==> src/rtl/cache_mem_arb.sv <==
// ============================================================================
// Module   : cache_mem_arb
// Purpose  : Round-robin two-to-one Avalon-MM burst arbiter for I/D caches.
// Revision : 1.0 - initial release
// ============================================================================
`default_nettype none

module cache_mem_arb #(
    parameter int BURST_COUNT_WIDTH = 8
) (
    input  logic                         clk,
    input  logic                         rest,

    input  logic [31:0]                  s0_address,
    input  logic [3:0]                   s0_byteEnable,
    input  logic                         s0_read,
    input  logic                         s0_write,
    input  logic [31:0]                  s0_writeData,
    input  logic                         s0_beginBurstTransfer,
    input  logic [BURST_COUNT_WIDTH-1:0] s0_burstCount,
    output logic                         s0_waitRequest,
    output logic [31:0]                  s0_readData,
    output logic                         s0_readDataValid,

    input  logic [31:0]                  s1_address,
    input  logic [3:0]                   s1_byteEnable,
    input  logic                         s1_read,
    input  logic                         s1_write,
    input  logic [31:0]                  s1_writeData,
    input  logic                         s1_beginBurstTransfer,
    input  logic [BURST_COUNT_WIDTH-1:0] s1_burstCount,
    output logic                         s1_waitRequest,
    output logic [31:0]                  s1_readData,
    output logic                         s1_readDataValid,

    output logic [31:0]                  m0_address,
    output logic [3:0]                   m0_byteEnable,
    output logic                         m0_read,
    output logic                         m0_write,
    output logic [31:0]                  m0_writeData,
    output logic                         m0_beginBurstTransfer,
    output logic [BURST_COUNT_WIDTH-1:0] m0_burstCount,
    input  logic                         m0_waitRequest,
    input  logic [31:0]                  m0_readData,
    input  logic                         m0_readDataValid,

    output logic                         bus_idle,
    output logic                         grant
);

    typedef enum logic [1:0] {
        IDLE    = 2'd0,
        RD_CMD  = 2'd1,
        RD_DATA = 2'd2,
        WR      = 2'd3
    } state_t;

    localparam logic [BURST_COUNT_WIDTH-1:0] C_ONE = BURST_COUNT_WIDTH'(1);

    state_t                         state_q, state_d;
    logic                           grant_q, grant_d;
    logic                           ptr_q, ptr_d;
    logic [BURST_COUNT_WIDTH-1:0]   count_q, count_d;

    logic                           w_req0, w_req1, w_arb, w_arb_write;
    logic                           w_sel_read, w_sel_write, w_sel_bbt;
    logic [BURST_COUNT_WIDTH-1:0]   w_sel_bc, w_bc_eff;
    logic                           w_wait_g, w_rdv_g;

    assign w_req0      = s0_read | s0_write;
    assign w_req1      = s1_read | s1_write;
    // ptr_q holds the last finishing port, so on contention the other one wins.
    assign w_arb       = (w_req0 & w_req1) ? ~ptr_q : w_req1;
    assign w_arb_write = w_arb ? s1_write : s0_write;

    assign w_sel_read  = grant_q ? s1_read               : s0_read;
    assign w_sel_write = grant_q ? s1_write              : s0_write;
    assign w_sel_bbt   = grant_q ? s1_beginBurstTransfer : s0_beginBurstTransfer;
    assign w_sel_bc    = grant_q ? s1_burstCount         : s0_burstCount;
    assign w_bc_eff    = (w_sel_bc == '0) ? C_ONE : w_sel_bc;

    assign m0_address    = grant_q ? s1_address    : s0_address;
    assign m0_byteEnable = grant_q ? s1_byteEnable : s0_byteEnable;
    assign m0_writeData  = grant_q ? s1_writeData  : s0_writeData;
    assign m0_burstCount = w_sel_bc;

    assign s0_readData = m0_readData;
    assign s1_readData = m0_readData;
    assign bus_idle    = (state_q == IDLE);
    assign grant       = grant_q;

    always_comb begin
        state_d               = state_q;
        grant_d               = grant_q;
        ptr_d                 = ptr_q;
        count_d               = count_q;
        m0_read               = 1'b0;
        m0_write              = 1'b0;
        m0_beginBurstTransfer = 1'b0;
        w_wait_g              = 1'b1;
        w_rdv_g               = 1'b0;

        case (state_q)
            IDLE: begin
                count_d = '0;
                if (w_req0 | w_req1) begin
                    grant_d = w_arb;
                    state_d = w_arb_write ? WR : RD_CMD;
                end
            end
            RD_CMD: begin
                m0_read               = w_sel_read;
                m0_beginBurstTransfer = w_sel_bbt;
                w_wait_g              = m0_waitRequest;
                if (!m0_waitRequest) begin
                    count_d = w_bc_eff;
                    state_d = RD_DATA;
                end
            end
            RD_DATA: begin
                w_rdv_g = m0_readDataValid;
                if (m0_readDataValid) begin
                    if (count_q == C_ONE) begin
                        count_d = '0;
                        ptr_d   = grant_q;
                        state_d = IDLE;
                    end else begin
                        count_d = count_q - C_ONE;
                    end
                end
            end
            WR: begin
                // count_q is zero until the first beat is accepted, marking the first beat.
                m0_write              = w_sel_write;
                m0_beginBurstTransfer = w_sel_bbt & (count_q == '0);
                w_wait_g              = m0_waitRequest;
                if (w_sel_write && !m0_waitRequest) begin
                    if ((count_q == '0 && w_bc_eff == C_ONE) || count_q == C_ONE) begin
                        count_d = '0;
                        ptr_d   = grant_q;
                        state_d = IDLE;
                    end else if (count_q == '0) begin
                        count_d = w_bc_eff - C_ONE;
                    end else begin
                        count_d = count_q - C_ONE;
                    end
                end
            end
            default: state_d = IDLE;
        endcase

        s0_waitRequest   = grant_q ? 1'b1 : w_wait_g;
        s1_waitRequest   = grant_q ? w_wait_g : 1'b1;
        s0_readDataValid = ~grant_q & w_rdv_g;
        s1_readDataValid =  grant_q & w_rdv_g;
    end

    always_ff @(posedge clk or negedge rest) begin
        if (!rest) begin
            state_q <= IDLE;
            grant_q <= 1'b0;
            ptr_q   <= 1'b1;
            count_q <= '0;
        end else begin
            state_q <= state_d;
            grant_q <= grant_d;
            ptr_q   <= ptr_d;
            count_q <= count_d;
        end
    end

endmodule

`default_nettype wire

==> config.mk <==
export PLATFORM = asap7
export DESIGN_NAME = cache_mem_arb
export DESIGN_NICKNAME = d
export VERILOG_FILES = /design/src/rtl/cache_mem_arb.sv
export SDC_FILE = /design/constraint.sdc
export NUM_CORES = 1
export LEC_CHECK = 0
export ABC_AREA = 1
export BUFFER_PORTS_ARGS = -buffer_cell BUFx4_ASAP7_75t_R
export CAP_MARGIN = 20
export CORE_MARGIN = 1.2
export CORE_UTILIZATION = 34
export CORNER = TC
export CTS_CLUSTER_SIZE = 25
export DETAILED_ROUTE_END_ITERATION = 10
export PLACE_DENSITY = 0.83
export SETUP_SLACK_MARGIN = 40.0
export SYNTH_ARGS = -nofsm -noshare
export SYNTH_HDL_FRONTEND = slang
export SYNTH_SLANG_ARGS = --single-unit
export TNS_END_PERCENT = 100
==> constraint.sdc <==
# times in ps, capacitances in fF
create_clock -name clk -period 329 [get_ports clk]
set_input_delay 0 -clock clk [delete_from_list [all_inputs] [get_ports clk]]
set_output_delay 0 -clock clk [all_outputs]
set_load 0.5 [all_outputs]
======== Word level (Yosys, flattened, before mapping) ========
Index checks and enable logic that the tools add are counted.
storage, ports and cells
  flip-flop bits (word level) ............. 12
  input bits .............................. 194
  output and inout bits ................... 149
  logic and storage cells ................. 76
operators by class
  $add $sub $neg .......................... 2
  equality and inequality tests ........... 11
  muxes and demuxes ....................... 37
  bitwise logic cells ..................... 9
  reduce and logical (&&, ||, !) cells .... 13
operators by type and width
  cell                 number
  $mux 32              2
  $mux 8               8
  $pmux 8 s4           1
  $eq 8x1->1 const B   2
  $logic_not 8->1      2
  $sub 8x1->8 const B  2
  $mux 1               15
  $mux 2               7
  $ne 2x2->1 const B   5
  $pmux 2 s4           1
  $reduce_and 6->1     1
  $reduce_and 5->1     1
  $and 1x1->1          4
  $eq 2x2->1 const B   2
  $mux 4               1
  $pmux 1 s2           2
  $or 1x1->1           3
  $reduce_and 3->1     1
  $eq 2x1->1 const B   1
  $logic_and 1x1->1    2
  $logic_not 2->1      1
  $ne 2x1->1 const B   1
  $not 1->1            2
  $reduce_and 2->1     1
  other kinds (4)      4

======== Depth between registers and ports, before layout ========
Gate-level depths: netlist of run 1.
  depth in word-level cells ............... 9
  depth in mapped cells ................... 11
  gate-level depth less buffers ........... 11

======== Worst setup path before layout of run 1 ========
Ideal clock, no wire load.
  path type ............................... flip-flop to flip-flop
  start ................................... reg grant_q (netlist: grant)
  end ..................................... reg ptr_q
  setup time .............................. 28.0 ps
  arrival time ............................ 261.8 ps
  required time ........................... 301.0 ps
  setup slack ............................. 39.2 ps
  cell stages (with the launch flop) ...... 12
  buffers on the path ..................... 1
  clock period less this slack ............ 289.8 ps
  cell sequence ........................... DFFASRHQNx1 BUFx12f NAND2x2 NAND2x2 NAND2x2 NOR2x2 NAND2x2 OAI21x1 INVx2 NOR2x2 NAND2x1 OAI21x1
on the way
  longest elaborated chain between the ends .. 8
  elaborated cells between the ends (all ways) .. 16
  those cells by class .................... 3 x eq/ne; 8 x mux; 5 x reduce/logical
ends and longest elaborated chain
  item                        RTL line  source
  start: declaration          61        logic grant_q, grant_d;
  start signal: assignment    166       grant_q <= grant_d;
  $mux 8                      79        assign w_sel_bc = grant_q ? s1_burstCount : s0_burstCount;
  $logic_not 8->1             80        assign w_bc_eff = (w_sel_bc == '0) ? C_ONE : w_sel_bc;
  $mux 8                      80
  $eq 8x1->1                  138       if ((count_q == '0 && w_bc_eff == C_ONE) || count_q == C_ONE) begin
  $logic_and 1x1->1           138
  $logic_or 1x1->1            138
  $ne 2x2->1 (no line)        n/a
  $reduce_and 5->1 (no line)  n/a
  end signal: assignment      167       ptr_q <= ptr_d;
  end: declaration            62        logic ptr_q, ptr_d;
Parallel ways exist; a longest one is shown, timed or not. The select of a mux whose other input is x is not followed.
A chain may end at the register's enable or synchronous reset.

======== Worst setup path in the final report of run 1 ========
  start ................................... reg grant_q (netlist: grant)
  end ..................................... reg state_q[1]
on the way
  longest elaborated chain between the ends .. 8
  elaborated cells between the ends (all ways) .. 11
  those cells by class .................... 3 x eq/ne; 3 x mux; 5 x reduce/logical
ends and longest elaborated chain
  item                            RTL line  source
  $mux 8                          79
  $logic_not 8->1                 80
  $mux 8                          80
  $eq 8x1->1                      138
  $logic_and 1x1->1               138
  $logic_or 1x1->1                138
  $ne 2x2->1 (no line)            n/a
  $reduce_and 6->1 (no line) (*)  n/a
  end signal: assignment          165       state_q <= state_d;
  end: declaration                60        state_t state_q, state_d;
Mark *: on every way between the ends. The rest lies on a longest branch, timed or not.

==> results of run 1 <==
==> kinds of logic after synthesis <==
logic type             Yosys count  synth area share, %
AO/OA/AOI/OAI                  122                28.77
XOR/XNOR                         3                1.144
buffers and inverters          123                19.79
flip-flops                      12                10.81
other                            1               0.1040
AND/OR/NAND/NOR                166                39.38
==> worst max path at each step <==
stage,startpoint,endpoint,cells after the start
after global placement,grant$_DFFE_PN0P_,ptr_q$_DFFE_PN1P_,11
final,grant$_DFFE_PN0P_,state_q[1]$_DFFE_PN0P_,13
after detailed placement,grant$_DFFE_PN0P_,count_q[5]$_DFFE_PN0P_,9
after CTS,grant$_DFFE_PN0P_,m0_writeData[0],6
after global routing,grant$_DFFE_PN0P_,count_q[3]$_DFFE_PN0P_,12
after floorplan,grant$_DFFE_PN0P_,ptr_q$_DFFE_PN1P_,11
==> stage by stage <==
stage	utilization, %	total power [mW]
3_3_place_gp	53.96	1.064
4_1_cts	55.84	1.158
6_report	56.55	1.177
2_1_floorplan	-	0.7680
3_5_place_dp	53.96	1.074
5_1_grt	56.55	1.227
==> repair_timing <==
item                                    4_1_cts  5_1_grt
hold endpoints to repair                     12        0
pin swaps                                     9        9
resized for setup                            12        5
setup buffers                                13        7
hold buffers                                  3        0
endpoints found under the setup margin       57       52
gates cloned                                  2        0
==> worst max-delay path, delay by kind of cell (launching register included) <==
| kind | cells | cell delay (ps) |
|---|---|---|
| DFF | 1 | 55 |
| and+or+nand+nor | 7 | 98 |
| buffers and inverters | 4 | 88 |
| AOI/OAI and AO/OA | 2 | 29 |
==> sequential cells by signal, summed over array words and instances (netlist names) <==
signal	count
count_q	8
state_q	2
ptr_q	1
grant	1
==> layout make-up <==
cell class,count,area (um2)
repair buffers,281,28.64
inverters,40,1.939
tie cells,12,0.5249
flip-flops and latches,12,4.549
clock buffers,3,0.3062
fillers,632,51.95
multi-input cells,291,29.32
well taps,80,2.333
==> cell usage in the layout (no fill, tap or decap), drive strengths merged <==
master,netlist,routed
AO31,1,1
OR2,5,5
NAND3,2,2
NAND2,42,42
INV,40,40
AND2,83,83
OA31,1,1
OA211,1,1
AOI22,2,2
OA21,9,9
OR3,4,4
BUF,83,284
XNOR2,1,1
XOR2,2,2
OAI22,1,1
AO21,79,79
AND4,2,2
DFFASRHQN,12,12
AO32,1,1
NOR2,24,24
AOI21,13,13
TIEHI,1,12
AND3,4,4
OAI21,14,14
==> where the power goes <==
part / switching (mW) / internal (mW)
Combinational: 0.457 / 0.590
Sequential: 0.0208 / 0.0777
Clock: 0.0143 / 0.0165
Total: 0.493 / 0.684
==> layer usage <==
layer | vias up | GRT usage [%]
M1 | 1713 | -
M2 | 2150 | 21.09
M3 | 393 | 18.10
M4 | 225 | 6.584
M5 | 5 | 5.267
M6 | 0 | 0.1028
M7 | - | 0
==> results.toml, run 1 <==
[timing]
fin_setup_tns_ps = 0
setup_slack_after_layout_ps = 35.94
share_of_the_cycle_needed_by_the_critical_path_after_routing_pct = 89.08
rsz0062_at_grt = "true"
worst_pin_slew_ps = 78.32
fin_hold_ws_ps = 0.01551
timing_hold_violations_final = 0
worst_slew_margin_rel_pct = 75.52
fmaxAchievable_mhz = 3412
timing.final.setup_violations = 0
period_minus_slack_ps = 293.1
worst_clock_skew_ps = 1.909
final_max_slew_viol_count = 0

[cells_and_area]
antenna-diode-count = 0
post-route-cell-area_um2 = 67.61
post_route_cells_drive_above_1_share_pct = 66.82
layout.nets = 835
stdcell_count = 719
layout-area-overhead-vs-synth_pct = 60.73

[synth]
postSynth.topFlopCell = "DFFASRHQNx1"
avgSynthCellArea_um2 = 0.09851
yosysMostFrequentCell = "AND2x2"
synth.area.top_cells = "AND2x2 17%, AO21x1 16%, BUFx2 14%"
ffs_latches_synth = 12
synth_async_sr_flop_share_pct = 100.0
synth.cells.most_frequent = "82 x AND2x2, 79 x AO21x1, 79 x BUFx2, 34 x INVx1, 25 x NAND2x2"
netlist-cell-type-count = 33
synth_top_cell_area_share_pct = 17.05
syn-instance-count = 427
synth.yosys.seq_area_share_pct = 10.81
synth.yosys.warnings = 1
netlist_area_um2 = 42.06
yosysTopAreaCell = "AND2x2"

[min_path]
min_delay_worst_endpoint = "s0_readData[12]"
hp-class = "input pin to output port"
min-delay-start = "m0_readData[12]"
worstHoldPathCells = 0

[run_status]
run_status = "completed"

[worst_setup_path]
max_stage_delay_ps = 55
crit_path_end_kind = "flop"
critical_path.reg2reg.endpoint = "state_q[1]$_DFFE_PN0P_"
slowest_stage = "DFFASRHQNx1"
cell_breakdown_of_the_critical_path = "BUFx3 -> BUFx6f -> BUFx6f -> NAND2x2 -> NAND2x2 -> NAND2x2 -> NOR2x2 -> NAND2x2 -> OAI21x1 -> INVx2 -> NOR2x2 -> NAND2x2 -> OAI21x1"
path_common_cell = "NAND2x2"
r2r_startpoint = "grant$_DFFE_PN0P_"
path_max_fanout = 8
worst-r2r-setup-slack_ps = 36
r2r.worst_path.cells = 13
critical_path_required_time_ps = 360
crit_type = "flop to flop"
arrival_ps = 324
cp-start-kind = "flop"

[grt]
grt_max_degree = 41
global_route.usage.total_pct = 10.30
grt_first_pass_wirelength_mm = 2.378
number_of_global_route_vias_before_repair = 4397
grt-ovfl-total = 0

[power_and_ir_drop]
power-per-cell-area_nw_per_um2 = 17400
max-vdd-ir-drop_v = 0.008030
power.leakage_nw = 63.00

[detailed_routing]
wl_m3_um = 650
postRouteWirelength_mm = 1.657
post_drt_via_cell_ratio = 6.239
drtAntennaViolNets = 0
drc = 0
top_signal_layer_used = "M6"
m2Wirelength_um = 510
drt-wirelength-per-cell_um = 2.305
detail_route.first_pass.iterations = 2
dr_total_vias = 4486
drtIter0Drc = 92
m4RoutedLength_um = 305

[placed_design]
placed_insts = 691
place_hpwl_mm = 1.445
dpl_cell_area_um2 = 64.52
place.gp.congestion = 0.5701
port_buffers = 246
post-place-ws_ps = 21.28

[floorplan]
fp-row-count = 40
placeableCoreArea_um2 = 119.6
die_height_um = 13.52
floorplan.initialDensity_pct = 35.18
die_area_um2 = 182.8
ios = 343
width_of_the_chip_um = 13.52

[clock_network]
cts-buffers-inserted = 3
clockBufferDepth = 2
clock_tree_from_tritoncts = "built"
cts_clk_pin_slew_worst_paths_ps = 17
insertion_delay_ps = 48
root_buffer = "BUFx4"
clock_sinks = 12
cts_max_level = 1

[run]
max_cap_viol_count = 0
Note: power is estimated with default switching activity, not from simulation.
==> run 2, diff against run 1 <==
--- a/config.mk
+++ b/config.mk
@@ -15,6 +15,7 @@
 export DETAILED_ROUTE_END_ITERATION = 10
 export PLACE_DENSITY = 0.83
 export SETUP_SLACK_MARGIN = 40.0
+export SLEW_MARGIN = 5
 export SYNTH_ARGS = -nofsm -noshare
 export SYNTH_HDL_FRONTEND = slang
 export SYNTH_SLANG_ARGS = --single-unit
==> constraint.sdc (replaced) <==
# times in ps, capacitances in fF
create_clock -name clk -period 320 [get_ports clk]
set_input_delay 0 -clock clk [delete_from_list [all_inputs] [get_ports clk]]
set_output_delay 0 -clock clk [all_outputs]
set_load 0.5 [all_outputs]
==> run 2 against run 1 <==
Against the previous run: critical path depth shrank 7; setup slack got worse by 17 ps; largest cell class unchanged; critical path type is now flop to output port; wire length shrank 2.7%; die area stayed put; sequential cell count stayed put.
==> results.toml, run 2 (synthesis gave the netlist of run 1 again) <==
[cells_and_area]
largest_registers = "count_q: 8 flops, state_q: 2 flops"
multi_input_comb_area_um2 = 30.44
layout.cells.most_common_list = "249 x BUFx4, 79 x AO21x1, 68 x AND2x2"
sequential_cell_area_in_the_final_layout_um2 = 4.549
layout.nets = 830
largest_register = "count_q"
layout-area-overhead-vs-synth_pct = 63.64
antenna-diode-count = 0
post_route_cells_drive_above_1_share_pct = 67.40
largest_reg_flops = 8
fill_count = 639
most_common_cell_after_layout_fill_and_taps_aside = "BUFx4"

[min_path]
hp-class = "input pin to output port"

[timing]
worst_clock_skew_ps = 1.962
share_of_the_cycle_needed_by_the_critical_path_after_routing_pct = 94.15
final_max_slew_viol_count = 0
worst_slew_margin_rel_pct = 68.38
fin_setup_tns_ps = 0
setup_slack_after_layout_ps = 18.71
worst_pin_slew_ps = 101.2
rsz0062_at_grt = "true"
fmaxAchievable_mhz = 3319
timing.final.setup_violations = 0
period_minus_slack_ps = 301.3
timing_hold_violations_final = 0

[floorplan]
placeableCoreArea_um2 = 119.6
width_of_the_chip_um = 13.52
die_height_um = 13.52
ios = 343
floorplan.initialDensity_pct = 35.18
die_area_um2 = 182.8
fp-row-count = 40

[detailed_routing]
drc = 0
drtIter0Drc = 35
postRouteWirelength_mm = 1.612
wl_m3_um = 656
post_drt_via_cell_ratio = 6.211
detail_route.first_pass.iterations = 2
drt-wirelength-per-cell_um = 2.255
m4RoutedLength_um = 273
dr_total_vias = 4441
drtAntennaViolNets = 0
m2Wirelength_um = 499

[placed_design]
place.gp.congestion = 0.5491
post-place-ws_ps = 6.693
place_hpwl_mm = 1.433
port_buffers = 246

[run]
max_cap_viol_count = 0

[worst_setup_path]
slowest_stage = "DFFASRHQNx1"
cell_breakdown_of_the_critical_path = "BUFx6f -> BUFx12f -> BUFx12f -> AND2x2 -> AO21x1 -> BUFx4"
path_common_cell = "BUFx12f"
critical_path_required_time_ps = 320
arrival_ps = 301
max_stage_delay_ps = 61
cp-start-kind = "flop"
crit_path_end_kind = "output port"
crit_type = "flop to output port"
path_max_fanout = 51

[clock_network]
cts-buffers-inserted = 3
clock_tree_from_tritoncts = "built"
cts_max_level = 1
clockBufferDepth = 2
root_buffer = "BUFx4"
cts_clk_pin_slew_worst_paths_ps = 17
clock_sinks = 12
insertion_delay_ps = 49

[grt]
number_of_global_route_vias_before_repair = 4350
grt-ovfl-total = 0
global_route.usage.total_pct = 9.920
grt_max_degree = 60
grt_first_pass_wirelength_mm = 2.300

[power_and_ir_drop]
power.leakage_nw = 64.97
max-vdd-ir-drop_v = 0.007698
power_report.internal_total_mw = 0.7286
switchingPower_mw = 0.5127
share_of_power_burned_in_the_clock_network_pct = 3.5
p_seq_share_pct = 8.4
swShare_pct = 41.30
power.combinational.fraction_pct = 88.1
power-per-cell-area_nw_per_um2 = 18040

[run_status]
run_status = "completed"
## run 2: changes by cell type in the layout (fill, tap and decap cells not counted), moves of 2 or more
cell / change
BUFx6f: -3
BUFx12f: +4
AND2x2: -14
AND2x4: +14
NAND2x2: +2
BUFx3: -2
NAND2x1: -2
BUFx4f: -2
## run 2: final timing paths
| path | slack [ps] | end | from | depth (start not counted) |
|---|---|---|---|---|
| worst max-delay path | 19 | m0_writeData[27] | grant$_DFFE_PN0P_ | 6 |
| worst min-delay path | 0.02 | s0_readData[12] | m0_readData[12] | 0 |
| worst max register to register | 33 | state_q[1]$_DFFE_PN0P_ | grant$_DFFE_PN0P_ | 12 |
| worst min register to register | 60 | ptr_q$_DFFE_PN1P_ | ptr_q$_DFFE_PN1P_ | 1 |
| max in group asynchronous | 278 | ptr_q$_DFFE_PN1P_ | rest | 4 |
| min in group asynchronous | 3 | count_q[6]$_DFFE_PN0P_ | rest | 4 |
## run 2: stage by stage
| step | utilization, % | instances | hold WS, ps | area, um2 | power [mW] |
|---|---|---|---|---|---|
| floorplan | - | 438 | -26.67 | 42.60 | 0.7914 |
| global placement | 54.16 | 693 | 0.01578 | 64.75 | 1.101 |
| detailed placement | 54.16 | 693 | 0.01578 | 64.75 | 1.113 |
| CTS | 55.80 | 710 | 0.01578 | 66.72 | 1.194 |
| global route | 57.57 | 715 | 0.01846 | 68.83 | 1.293 |
| finish | 57.57 | 715 | 0.01603 | 68.83 | 1.241 |
## run 2: layer usage
layer  up-vias  share of wire (%)  global-route usage, %
M4         223                 17                  6.627
M3         341                 41                  18.05
M6           0               0.12                 0.1371
M5          14                 11                  4.997
M7           -                  0                      0
M2        2160                 31                  19.36
M1        1703                  -                      -
## run 2: power groups by stage
stage / logic (mW) / registers (mW) / clock network (mW)
after floorplan: 0.687 / 0.105 / 0
after global placement: 0.991 / 0.110 / 0
after detailed placement: 1.00 / 0.111 / 0
after CTS: 1.04 / 0.107 / 0.0428
after global routing: 1.14 / 0.106 / 0.0442
final: 1.09 / 0.105 / 0.0430
## run 2: final cells by class
cell class,count,area share [%]
inverters,40,2.817
multi-input cells,291,44.23
flip-flops and latches,12,6.609
well taps,80,3.389
repair buffers,276,41.50
tie cells,12,0.7626
clock buffers,4,0.6990
## run 2: critical path, delay by kind of cell (launching register included)
kind	cells	cell delay, ps
AND/OR/NAND/NOR	1	43
AO/OA/AOI/OAI	1	22
buffers and inverters	4	94
flip-flops	1	61
## run 2: what timing repair did
item / CTS / global route
hold endpoints to repair: 12 / 0
gates cloned: 1 / 0
hold buffers: 3 / 0
setup buffers: 9 / 5
resized for setup: 14 / 27
pin swaps: 16 / 27
endpoints found under the setup margin: 84 / 62
==> run 3, diff against run 2 <==
--- a/config.mk
+++ b/config.mk
@@ -13,6 +13,7 @@
 export CORNER = TC
 export CTS_CLUSTER_SIZE = 25
 export DETAILED_ROUTE_END_ITERATION = 10
+export HOLD_SLACK_MARGIN = 5.0
 export PLACE_DENSITY = 0.83
 export SETUP_SLACK_MARGIN = 40.0
 export SLEW_MARGIN = 5
==> run 3 against run 2 <==
Against the previous run: clock power barely moved; largest power group unchanged; sequential share of layout area fell by 0.19 points; critical path type unchanged; largest cell class is now buffers; maximum frequency rose by 0.40%; sequential power barely moved; setup slack improved by 1.2 ps.
==> results.toml, run 3 (synthesis gave the netlist of run 1 again) <==
[run_status]
run_status = "completed"

[placed_design]
place.gp.congestion = 0.5491
port_buffers = 246
place_hpwl_mm = 1.433
dpl_cell_area_um2 = 64.75
post-place-ws_ps = 6.693

[detailed_routing]
wl_m3_um = 713
detail_route.first_pass.iterations = 2
postRouteWirelength_mm = 1.743
m2Wirelength_um = 535
dr_total_vias = 4657
drtIter0Drc = 55
post_drt_via_cell_ratio = 6.218
drtAntennaViolNets = 0
drc = 0
m4RoutedLength_um = 303
drt-wirelength-per-cell_um = 2.327

[clock_network]
insertion_delay_ps = 49
cts_max_level = 1
cts-buffers-inserted = 3
root_buffer = "BUFx4"
clock_sinks = 12
clock_tree_from_tritoncts = "built"
clockBufferDepth = 2
cts_clk_pin_slew_worst_paths_ps = 18

[worst_setup_path]
crit_end = "m0_writeData[6]"
path_max_fanout = 51
r2r.worst_path.cells = 12
arrival_ps = 300
crit_type = "flop to output port"
worst-r2r-setup-slack_ps = 31
critical_path_required_time_ps = 320
timing.critical_path.from = "grant$_DFFE_PN0P_"
crit_path_end_kind = "output port"
critical_path.reg2reg.endpoint = "state_q[1]$_DFFE_PN0P_"
cp-start-kind = "flop"
r2r_startpoint = "grant$_DFFE_PN0P_"

[timing]
rsz0062_at_grt = "true"
worst_clock_skew_ps = 1.921
timing_hold_violations_final = 0
setup_slack_after_layout_ps = 19.90
fmaxAchievable_mhz = 3332
final_max_slew_viol_count = 0
worst_slew_margin_rel_pct = 71.48
share_of_the_cycle_needed_by_the_critical_path_after_routing_pct = 93.78
timing.final.setup_violations = 0
fin_setup_tns_ps = 0
worst_pin_slew_ps = 91.26
period_minus_slack_ps = 300.1

[cells_and_area]
layout.nets = 864
post-route-cell-area_um2 = 70.83
layout.cells.most_common_list = "249 x BUFx4, 79 x AND2x2, 79 x AO21x1"
layout-area-overhead-vs-synth_pct = 68.39
final_util_pct = 59.24
most_common_cell_after_layout_fill_and_taps_aside = "BUFx4"
post_route_cells_drive_above_1_share_pct = 69.06
largest_register = "count_q"
largest_reg_flops = 8
antenna-diode-count = 0
largest_registers = "count_q: 8 flops, state_q: 2 flops"

[grt]
number_of_global_route_vias_before_repair = 4591
grt_first_pass_wirelength_mm = 2.449
global_route.usage.total_pct = 10.58
grt-ovfl-total = 0
grt_max_degree = 60

[floorplan]
ios = 343
die_height_um = 13.52
placeableCoreArea_um2 = 119.6
floorplan.initialDensity_pct = 35.18
die_area_um2 = 182.8
fp-row-count = 40
width_of_the_chip_um = 13.52

[power_and_ir_drop]
power.leakage_nw = 66.66
power.combinational.fraction_pct = 88.2
swShare_pct = 41.39
switchingPower_mw = 0.5177
p_seq_share_pct = 8.4
max-vdd-ir-drop_v = 0.007154
power-per-cell-area_nw_per_um2 = 17660
total_power_mw = 1.251
share_of_power_burned_in_the_clock_network_pct = 3.4
power_report.internal_total_mw = 0.7330

[run]
max_cap_viol_count = 0

[min_path]
hp-class = "input pin to asynchronous set/reset pin"
## run 3: final cells by class
class | instances | area [um2]
inverters | 40 | 1.954
fillers | 630 | 48.73
multi-input cells | 291 | 29.80
tie cells | 12 | 0.5249
clock buffers | 4 | 0.4811
flip-flops and latches | 12 | 4.549
well taps | 80 | 2.333
repair inverters | 1 | 0.05832
repair buffers | 309 | 31.13
## run 3: metrics by stage
stage | hold WS, ps | std cells
finish | 3.168 | 749
global route | 6.828 | 749
CTS | 5.014 | 742
floorplan | -26.67 | 438
detailed placement | 0.01578 | 693
global placement | 0.01578 | 693
## run 3: worst min path at each step
stage	slack, ps	from	to	cells past startpoint
final	3	rest	count_q[6]$_DFFE_PN0P_	4
after global routing	7	rest	count_q[4]$_DFFE_PN0P_	4
after CTS	5	rest	count_q[6]$_DFFE_PN0P_	4
after detailed placement	0.02	m0_readData[28]	s1_readData[28]	0
after global placement	0.02	m0_readData[28]	s1_readData[28]	0
after floorplan	-27	rest	ptr_q$_DFFE_PN1P_	0
## run 3: what timing repair did
action	CTS	global route
endpoints found under the hold margin	76	0
setup buffers	9	5
cloned	1	2
resized for setup	14	17
hold buffers	35	0
pin swaps	16	24
setup endpoints to repair	84	60
## run 3: routing by layer
metal	up-vias	GRT usage, %
M1	1771	-
M2	2225	20.75
M3	466	19.68
M4	193	6.540
M5	2	5.267
M6	0	0
M7	-	0
## run 3: critical path, stage by stage (launching register included)
cell and delay (ps):
DFFASRHQNx1 61, BUFx6f 27, BUFx12f 22, BUFx6f 25
AND2x2 41, AO21x1 23, BUFx4 26
## run 3: power groups by stage
stage	Clock (mW)	Combinational (mW)	Sequential, mW
after detailed placement	0	1.00	0.111
after CTS	0.0428	1.05	0.107
after floorplan	0	0.687	0.105
after global placement	0	0.991	0.110
final	0.0431	1.10	0.104
after global routing	0.0442	1.15	0.106
